### src/rtl/fetch_sequencer_pkg.sv
// fetch_sequencer_pkg: run-state enum and decode-mode constants shared with the control decoder
package fetch_sequencer_pkg;

    typedef enum logic [1:0] {IDLE, ARM, RUN, DONE} run_state_t;

    localparam logic [1:0] MODE_REG    = 2'b00;
    localparam logic [1:0] MODE_TARGET = 2'b01;
    localparam logic [1:0] MODE_IMM    = 2'b10;
    localparam logic [1:0] MODE_NOP    = 2'b11;

    // The NOP mode is deprecated; the sequencer replaces it with plain register mode
    function automatic logic [1:0] fold_mode(input logic [1:0] m);
        return (m == MODE_NOP) ? MODE_REG : m;
    endfunction

endpackage

### src/rtl/fetch_sequencer_prog_ctr.sv
// prog_ctr: program counter register with load > branch > increment > hold priority
module prog_ctr #(
    parameter int PC_W = 9
) (
    input  logic            Clk,
    input  logic            Reset,
    input  logic            load,
    input  logic [PC_W-1:0] load_addr,
    input  logic            branch,
    input  logic [PC_W-1:0] branch_target,
    input  logic            inc,
    output logic [PC_W-1:0] pc
);

    always_ff @(posedge Clk) begin
        if (!Reset)
            pc <= '0;
        else
            pc <= load ? load_addr : branch ? branch_target : inc ? pc + PC_W'(1) : pc;
    end

endmodule

### src/rtl/fetch_sequencer.sv
// fetch_sequencer: run FSM, mode/previous-instruction registers and cycle counter feeding the control decoder
module fetch_sequencer
    import fetch_sequencer_pkg::*;
#(
    parameter int PC_W  = 9,
    parameter int CNT_W = 16
) (
    input  logic             Clk,
    input  logic             Reset,
    input  logic             Start,
    input  logic [PC_W-1:0]  StartAddr,
    input  logic             BranchEn,
    input  logic [PC_W-1:0]  BranchTarget,
    input  logic             Ack,
    input  logic [1:0]       NextState,
    input  logic [8:0]       PrevInstructionOut,
    output logic [PC_W-1:0]  ProgCtr,
    output logic [1:0]       CurrState,
    output logic [8:0]       PrevInstruction,
    output logic             Running,
    output logic             Done,
    output logic [CNT_W-1:0] CycleCount
);

    run_state_t state, state_nxt;
    logic       advance;
    logic       step;

    always_comb begin
        state_nxt = Start ? ARM
                  : (state == ARM) ? RUN
                  : (state == RUN && Ack) ? DONE
                  : state;
    end

    assign advance = (state == RUN) && !Start;
    // Ack freezes the program state so the completing instruction stays visible in DONE
    assign step    = advance && !Ack;
    assign Running = (state == RUN);
    assign Done    = (state == DONE);

    always_ff @(posedge Clk) begin
        if (!Reset) begin
            state           <= IDLE;
            CurrState       <= MODE_REG;
            PrevInstruction <= '0;
            CycleCount      <= '0;
        end else begin
            state <= state_nxt;
            if (Start) begin
                CurrState       <= MODE_REG;
                PrevInstruction <= '0;
                CycleCount      <= '0;
            end else if (advance) begin
                CycleCount <= (CycleCount == '1) ? CycleCount : CycleCount + CNT_W'(1);
                if (step) begin
                    CurrState       <= fold_mode(NextState);
                    PrevInstruction <= PrevInstructionOut;
                end
            end
        end
    end

    prog_ctr #(.PC_W(PC_W)) u_prog_ctr (
        .Clk           (Clk),
        .Reset         (Reset),
        .load          (Start),
        .load_addr     (StartAddr),
        .branch        (step && BranchEn),
        .branch_target (BranchTarget),
        .inc           (step),
        .pc            (ProgCtr)
    );

endmodule

### config.mk
export PLATFORM = asap7
export DESIGN_NAME = fetch_sequencer
export DESIGN_NICKNAME = d
export VERILOG_FILES = /design/src/rtl/fetch_sequencer_pkg.sv /design/src/rtl/fetch_sequencer_prog_ctr.sv /design/src/rtl/fetch_sequencer.sv
export SDC_FILE = /design/constraint.sdc
export NUM_CORES = 1
export LEC_CHECK = 0
export ABC_AREA = 1
export BUFFER_PORTS_ARGS = -buffer_cell BUFx2_ASAP7_75t_R
export CAP_MARGIN = 10
export CORE_UTILIZATION = 45
export CORNER = BC
export DETAILED_ROUTE_END_ITERATION = 8
export PLACE_DENSITY = 0.79
export SETUP_SLACK_MARGIN = 10.0
export SYNTH_ARGS = -nofsm -noshare
export SYNTH_HDL_FRONTEND = slang
export SYNTH_SLANG_ARGS = --single-unit
### constraint.sdc
# times in ps, capacitances in fF
create_clock -name Clk -period 330 [get_ports Clk]
set_input_delay 82.5 -clock Clk [delete_from_list [all_inputs] [get_ports Clk]]
set_output_delay 82.5 -clock Clk [all_outputs]
set_load 0.5 [all_outputs]
==> impl_metrics.tcl, run 1 <==
set metrics [dict create \
    status "finished, final reports clean" \
    synth_top_area_share_pct 33.0 \
    placed_area_um2 39.9 \
    syn_area_um2 33.6 \
    io_buffers 71 \
    die_area_um2 113 \
    cts_made_buffers 5 \
    synth.net_count 309 \
    final_nets 381 \
    final_cells 410 \
    clk_pin_slew_ps 27 \
    core_area_um2 71.9 \
    drive_gt1_share_pct 38.2 \
    clock_path_buffers 2 \
    stdcell_area_um2 41.1 \
    grt_pass1_wl_um 1060 \
    htreeDepth 2 \
    hold_viol 0 \
    peakVddDrop_mv 2.39 \
    dr.first_iter.drc_count 22 \
    total_power_uw 375 \
    worst_setup_path_start_kind "register" \
    ys_warn_count 1 \
    syn_inst 275 \
    ys_top_cells_by_area "DFFHQNx1 33%, AOI21x1 11%, OA21x2 7.3%" \
    drt-total-wl_um 631 \
    worstSetupPathType "reg -> reg" \
    synth_top_area_cell "DFFHQNx1" \
    hp-class "reg -> reg" \
    place.gp.congestion 0.547 \
    setup-tns-final_ps 0 \
    cp.arrival_ps 253 \
    finalCritPeriodShare_pct 68.4 \
    track_usage_pct 7.20 \
    synth_area_per_cell_um2 0.122 \
    synth_seq_area_share_pct 33.0 \
    grt_max_degree 19 \
    final_common_cell "BUFx2" \
    fin_hold_ws_ps 43.0 \
    setup_violations 0 \
    cts_sinks 38 \
    cts_tree "done" \
    slew-limit-headroom_pct 72.7 \
    reg2reg_slack_ps 104 \
    root_buffer "BUFx2" \
    row_count 31 \
    grt_pass1_vias 2382 \
    grt_overflow 0 \
    holdBufCountCts 0 \
    p_per_area_nw_per_um2 9120 \
    ys_types 26 \
    post_cts_resized 0 \
    viasPerCell 6.04 \
    die_x_um 10.6 \
    num_io_pins 72 \
    drt-wirelength-per-cell_um 1.54 \
    synth_seq_cells 38 \
    vias 2477 \
    worstSkewPairLatency_ps 39 \
    maxCapViolations 0 \
    area_growth_pct 22.4 \
    cts_setup_buffers 0 \
    critical_path.max_fanout 12 \
    start_util_pct 46.7 \
    period_needed_ps 226 \
    final_cell_mix "76 x BUFx2, 43 x INVx1, 38 x DFFHQNx1" \
    dp_cells 402 \
    maxSlewViolCount 0 \
    die_h_um 10.6 \
    skew_ps 3.41 \
    fmax_mhz 4430 \
    dp_hpwl_um 521 \
    crit_required_ps 357 \
    first_pass_iters 4 \
    grt_setup_unrepaired "no" \
    tightest_slew_ps 87.5 \
    p_leak_uw 0.0243 \
    end_kind "register" \
    diodes 0 \
    antenna_left 0 \
    drc_errors 0 \
]
state kept, by name (all words and copies together) (netlist names):
signal,cells
CycleCount,16
CurrState,2
state,2
PrevInstruction,9
u_prog_ctr.pc,9
routing by layer:
layer	wire, µm	vias to the layer above	track usage (%)
M2	236	1247	15.4
M6	0	0	0
M3	289	161	13.6
M5	24	0	2.14
M4	80	39	4.08
M7	0	-	0
M1	-	1030	-
power breakdown:
group          switching, µW  internal [µW]  leakage, µW  total (µW)
Sequential              3.75            176      0.00623         180
Combinational           24.2           20.6       0.0170        44.8
Clock                   61.6           88.5     0.000989         150
layout make-up:
cell class | count | area, µm²
tap | 62 | 1.81
clock buffer | 8 | 1.15
multi-input combinational | 178 | 19.3
timing repair buffer | 74 | 5.44
sequential | 38 | 11.1
fill | 379 | 30.8
inverter | 50 | 2.32
final timing paths:
path                               start                          end  depth (start not counted)
max           CycleCount[3]$_SDFFE_PP0P_  CycleCount[13]$_SDFFE_PP0P_                          7
min          CycleCount[15]$_SDFFE_PP0P_  CycleCount[15]$_SDFFE_PP0P_                          1
max reg2reg   CycleCount[3]$_SDFFE_PP0P_  CycleCount[13]$_SDFFE_PP0P_                          7
min reg2reg  CycleCount[15]$_SDFFE_PP0P_  CycleCount[15]$_SDFFE_PP0P_                          1
worst max-delay path, cell delays in order, from the launching register on:
cell	delay (ps)
DFFHQNx1	55
NOR2x2	22
NAND2x2	21
NOR3x2	15
AOI21x1	43
BUFx3	33
OAI21x1	12
AOI21x1	9
cell usage after synthesis, drive strengths merged:
| cell type | count |
|---|---|
| XOR2 | 5 |
| AOI21 | 33 |
| BUF | 9 |
| NAND2 | 26 |
| NOR3 | 4 |
| OAI21 | 14 |
| AOI22 | 4 |
| AND3 | 7 |
| OR4 | 1 |
| NOR2 | 30 |
| AOI221 | 1 |
| OA211 | 1 |
| NAND3 | 4 |
| INV | 50 |
| AO21 | 19 |
| OA22 | 1 |
| DFFHQN | 38 |
| OA21 | 24 |
| AND2 | 4 |
metrics by stage:
| stage | util [%] | worst slack, ps |
|---|---|---|
| after floorplan | - | 108 |
| after CTS | 57.2 | 105 |
| after global placement | 55.6 | 77.0 |
| final | 57.2 | 104 |
| after global routing | 57.2 | 95.5 |
| after detailed placement | 55.6 | 74.8 |
kinds of logic (layout without fill, tap and decap cells):
| kind of cell | after synthesis | in the layout | synth area share (%) |
|---|---|---|---|
| flip-flops | 38 | 38 | 33.0 |
| AND/OR/NAND/NOR | 76 | 76 | 23.4 |
| AO/OA/AOI/OAI | 97 | 97 | 31.7 |
| XOR/XNOR | 5 | 5 | 2.39 |
| buffers and inverters | 59 | 132 | 9.51 |
No activity file was read; power rests on OpenSTA's default activity.
==> inputs of run 2 (changes only) <==
--- a/config.mk
+++ b/config.mk
@@ -11,7 +11,7 @@
 export CORE_UTILIZATION = 45
 export CORNER = BC
 export DETAILED_ROUTE_END_ITERATION = 8
-export PLACE_DENSITY = 0.79
+export PLACE_DENSITY = 0.82
 export SETUP_SLACK_MARGIN = 10.0
 export SYNTH_ARGS = -nofsm -noshare
 export SYNTH_HDL_FRONTEND = slang
==> constraint.sdc (replaced) <==
# times in ps, capacitances in fF
create_clock -name Clk -period 180 [get_ports Clk]
set_input_delay 45 -clock Clk [delete_from_list [all_inputs] [get_ports Clk]]
set_output_delay 45 -clock Clk [all_outputs]
set_load 0.5 [all_outputs]
==> run 2 against run 1 <==
Combinational power grew 120%. Utilization grew 5.5 points. Sequential share of layout area shrank 2.3 points. Final area grew 9.7%. Flip-flop and latch count is the same. Die area is the same. Hold slack lost 27 ps.
==> impl_metrics.tcl, run 2 (same netlist as run 1, synthesis figures left out) <==
set metrics [dict create \
    crit_required_ps 212 \
    cts_made_buffers 5 \
    core_area_um2 71.9 \
    layout.area.seq_um2 11.1 \
    max_flop_register "CycleCount" \
    swShare_pct 26.0 \
    diodes 0 \
    grt_pass1_wl_um 1100 \
    drive_gt1_share_pct 47.4 \
    end_kind "register" \
    pwr-share-comb_pct 14.8 \
    final_nets 421 \
    hold_viol 0 \
    grt_overflow 0 \
    fmax_mhz 5910 \
    peakVddDrop_mv 5.33 \
    final_cell_mix "71 x BUFx2, 42 x BUFx3, 36 x DFFHQNx1" \
    setup_violations 0 \
    num_io_pins 72 \
    final_cells 450 \
    fin_hold_ws_ps 16.5 \
    cts_sinks 38 \
    drt-total-wl_um 688 \
    grt_pass1_vias 2583 \
    cp.arrival_ps 201 \
    p_per_area_nw_per_um2 14600 \
    largest_register_ffs 16 \
    wirelength_m2_um 249 \
    reg_top3 "CycleCount x16, PrevInstruction x9, u_prog_ctr.pc x9" \
    cts_tree "done" \
    reg2reg_depth 7 \
    r2r-start "CycleCount[6]$_SDFFE_PP0P_" \
    clock_path_buffers 2 \
    track_usage_pct 7.48 \
    slew-limit-headroom_pct 79.3 \
    maxSlewViolCount 0 \
    viasPerCell 6.03 \
    hp-class "in -> reg" \
    start_util_pct 46.7 \
    io_buffers 71 \
    hold_end "u_prog_ctr.pc[3]$_SDFFE_PN0P_" \
    place.gp.congestion 0.546 \
    drc_errors 0 \
    first_pass_iters 4 \
    holdBufCountCts 0 \
    reg2reg_slack_ps 11 \
    seqPwrFrac_pct 50.0 \
    grt_setup_unrepaired "yes" \
    row_count 31 \
    dp_cells 425 \
    wl_m3_um 331 \
    worstSetupPathType "reg -> reg" \
    wl_m4_um 86 \
    maxCapViolations 0 \
    dr.first_iter.drc_count 39 \
    root_buffer "BUFx2" \
    finalCritPeriodShare_pct 94.1 \
    die_area_um2 113 \
    grt_max_degree 17 \
    tightest_slew_ps 66.3 \
    drt-wirelength-per-cell_um 1.53 \
    power.net_switching_uw 171 \
    multi_input_area_um2 19.3 \
    worst_setup_path_start_kind "register" \
    status "finished, final reports clean" \
    area_growth_pct 34.2 \
    critical_path.max_fanout 5 \
    hold_depth 3 \
    vias 2712 \
    dp_hpwl_um 550 \
    fillers 391 \
    htreeDepth 2 \
    p_leak_uw 0.0298 \
    final_common_cell "BUFx2" \
    skew_ps 3.40 \
    p_int_uw 487 \
    min_from "StartAddr[3]" \
    die_h_um 10.6 \
    period_needed_ps 169 \
    clk_pin_slew_ps 29 \
    timing.rr.end "CycleCount[13]$_SDFFE_PP0P_" \
    antenna_left 0 \
    worstSkewPairLatency_ps 40 \
    clockPowerShare_pct 35.3 \
    die_x_um 10.6 \
]
run 2: per-stage QoR:
stage               setup WS, ps  setup TNS [ps]  area [µm²]  util [%]  power, µW
floorplan                  -3.04           -16.0        33.9         -        399
global placement            7.30               0        42.2      58.8        434
detailed placement          4.34               0        42.2      58.8        434
CTS                         8.21               0        44.2      61.5        656
global route                2.94               0        45.1      62.7        672
finish                      10.7               0        45.1      62.7        658
run 2: worst max-delay path by stage:
stage                     slack (ps)                          end                  startpoint
after floorplan                   -3   CycleCount[0]$_SDFFE_PP0P_  CycleCount[0]$_SDFFE_PP0P_
after global placement             7   CycleCount[5]$_SDFFE_PP0P_  CycleCount[0]$_SDFFE_PP0P_
after detailed placement           4   CycleCount[5]$_SDFFE_PP0P_  CycleCount[0]$_SDFFE_PP0P_
after CTS                          8                CycleCount[3]  CycleCount[3]$_SDFFE_PP0P_
after global routing               3  CycleCount[14]$_SDFFE_PP0P_  CycleCount[1]$_SDFFE_PP0P_
final                             11  CycleCount[13]$_SDFFE_PP0P_  CycleCount[6]$_SDFFE_PP0P_
run 2: layout make-up:
type | count | area share (%)
timing repair buffer | 114 | 20.8
clock inverter | 1 | 0.162
tap | 62 | 4.01
inverter | 50 | 5.60
sequential | 38 | 24.7
clock buffer | 7 | 1.84
multi-input combinational | 178 | 42.9
run 2: timing repair:
action | CTS | global route
gates resized for setup | 11 | 10
setup buffers | 9 | 8
pin swaps | 4 | 3
endpoints found under the hold margin | 0 | 0
setup endpoints to repair | 20 | 27
run 2: power groups by stage:
stage          clock (µW)  sequential (µW)  combinational, µW
2_1_floorplan           0              342               57.4
3_3_place_gp            0              342               91.9
3_5_place_dp            0              342               92.6
4_1_cts               232              329               95.7
5_1_grt               241              329                101
6_report              232              329               97.2
run 2: critical path, cell delays in order, from the launching register on:
cell,delay [ps]
DFFHQNx1,49
NOR2x1,15
NAND2x2,17
NOR3x2,14
AOI21x1,20
BUFx3,23
OAI21x1,11
AOI21x1,9
run 2: per-layer routing:
metal	GRT usage (%)	vias to the layer above	part of all wire (%)
M5	1.91	0	2.9
M3	14.9	151	48
M1	-	1110	-
M2	14.9	1416	36
M7	0	-	0
M4	4.80	35	13
M6	0	0	0
==> inputs of run 3 (changes only) <==
--- a/config.mk
+++ b/config.mk
@@ -12,7 +12,9 @@
 export CORNER = BC
 export DETAILED_ROUTE_END_ITERATION = 8
 export PLACE_DENSITY = 0.82
+export REMOVE_ABC_BUFFERS = 1
 export SETUP_SLACK_MARGIN = 10.0
+export SKIP_CTS_REPAIR_TIMING = 1
 export SYNTH_ARGS = -nofsm -noshare
 export SYNTH_HDL_FRONTEND = slang
 export SYNTH_SLANG_ARGS = --single-unit
==> run 3 against run 2 <==
Sequential share of layout area fell by 0.46 points. Fmax fell by 1.0%. Count of clock-buffer cells in the layout rose by 1. Combinational power fell by 0.5%. Setup slack got worse by 1.7 ps. Clock power fell by 12%. First-iteration DRC count rose by 21%. Critical path type is now reg -> out.
==> impl_metrics.tcl, run 3 (same netlist as run 1, synthesis figures left out) <==
set metrics [dict create \
    drt-total-wl_um 721 \
    setup_violations 0 \
    reg2reg_slack_ps 9 \
    clk_pin_slew_ps 27 \
    dp_hpwl_um 568 \
    cp.arrival_ps 126 \
    finalCritPeriodShare_pct 95.0 \
    reg_top3 "CycleCount x16, PrevInstruction x9, u_prog_ctr.pc x9" \
    dpl_worst_slack_ps 4.77 \
    root_buffer "BUFx2" \
    slew-limit-headroom_pct 77.2 \
    hp-class "in -> reg" \
    start_util_pct 46.7 \
    cts_sinks 38 \
    die_area_um2 113 \
    num_io_pins 72 \
    r2r-start "CycleCount[13]$_SDFFE_PP0P_" \
    diodes 0 \
    peakVddDrop_mv 4.08 \
    maxSlewViolCount 0 \
    core_area_um2 71.9 \
    stdcell_area_um2 45.8 \
    io_buffers 71 \
    grt_overflow 0 \
    fin_hold_ws_ps 17.8 \
    timing.rr.end "CycleCount[8]$_SDFFE_PP0P_" \
    final_cell_mix "74 x BUFx2, 54 x BUFx3, 38 x DFFHQNx1" \
    max_flop_register "CycleCount" \
    status "finished, final reports clean" \
    hold_depth 3 \
    die_x_um 10.6 \
    clock_path_buffers 2 \
    grt_max_degree 17 \
    tightest_slew_ps 72.8 \
    grt_pass1_vias 2643 \
    grt_pass1_wl_um 1140 \
    critical_path.max_fanout 3 \
    worstSkewPairLatency_ps 39 \
    fillers 390 \
    first_pass_iters 2 \
    fin_ws_ps 9.00 \
    skew_ps 4.04 \
    final_nets 432 \
    row_count 31 \
    cts_tree "done" \
    vias 2795 \
    cp_cell_sequence "BUFx3 -> INVx3 -> BUFx2" \
    setup-tns-final_ps 0 \
    die_h_um 10.6 \
    p_per_area_nw_per_um2 13800 \
    maxCapViolations 0 \
    hold_viol 0 \
    area_growth_pct 36.4 \
    fmax_mhz 5850 \
    placed_area_um2 42.0 \
    largest_register_ffs 16 \
    place.gp.congestion 0.553 \
    slowest_delay_ps 47 \
    hold_end "u_prog_ctr.pc[4]$_SDFFE_PN0P_" \
    period_needed_ps 171 \
    final_common_cell "BUFx2" \
    antenna_left 0 \
    drt-wirelength-per-cell_um 1.56 \
    drc_errors 0 \
    viasPerCell 6.06 \
    min_from "StartAddr[4]" \
    end_kind "output pin" \
    reg2reg_depth 7 \
    track_usage_pct 7.73 \
    drive_gt1_share_pct 49.4 \
    grt_setup_unrepaired "yes" \
    worst_setup_path_start_kind "register" \
    total_power_uw 631 \
    dr.first_iter.drc_count 47 \
    p_leak_uw 0.0308 \
    htreeDepth 2 \
    cts_made_buffers 5 \
    worstSetupPathType "reg -> out" \
    crit_required_ps 135 \
    cp_slowest_cell "DFFHQNx1" \
]
[run 3: cell count changes in the layout (fill, tap and decap cells not counted), sizes merged]
| cell | before | now |
|---|---|---|
| INV | 51 | 50 |
| BUF | 121 | 133 |
[run 3: worst max-delay path, delay by kind of cell (launching register included)]
family	cells	cell delay, ps
flops	1	47
buf+inv	3	40
[run 3: worst max-delay path by stage]
stage | startpoint | endpoint | cells past startpoint
after detailed placement | Start | PrevInstruction[8]$_SDFFE_PP0P_ | 7
after global placement | Start | PrevInstruction[1]$_SDFFE_PP0P_ | 7
after floorplan | CycleCount[3]$_SDFFE_PP0P_ | CycleCount[13]$_SDFFE_PP0P_ | 7
after global routing | CycleCount[6]$_SDFFE_PP0P_ | CycleCount[0]$_SDFFE_PP0P_ | 7
final | CycleCount[0]$_SDFFE_PP0P_ | CycleCount[0] | 3
after CTS | CycleCount[0]$_SDFFE_PP0P_ | CycleCount[0] | 3
[run 3: final cells by class]
type / count / area, µm² / area share [%]
multi-input cells: 178 / 19.5 / 42.6
flip-flops and latches: 38 / 11.1 / 24.2
repair buffers: 125 / 10.1 / 22.0
inverters: 50 / 2.51 / 5.48
well taps: 62 / 1.81 / 3.95
clock buffers: 8 / 0.787 / 1.72
[run 3: where the power goes]
part           switching, µW  total (µW)  internal, µW
Clock                    109         205          95.5
Combinational           48.9        96.7          47.8
Sequential              6.64         329           323
[run 3: per-stage QoR]
stage / utilization, % / std cells
after detailed placement: 58.5 / 426
after CTS: 59.6 / 434
final: 63.7 / 461
after floorplan: - / 266
after global placement: 58.5 / 426
after global routing: 63.7 / 461
[run 3: routing by layer]
metal | wire (µm) | GRT usage, % | vias to the layer above
M5 | 30 | 2.48 | 0
M1 | - | - | 1132
M6 | 0 | 0 | 0
M7 | 0 | 0 | -
M2 | 251 | 15.2 | 1469
M3 | 359 | 16.0 | 155
M4 | 80 | 3.97 | 39
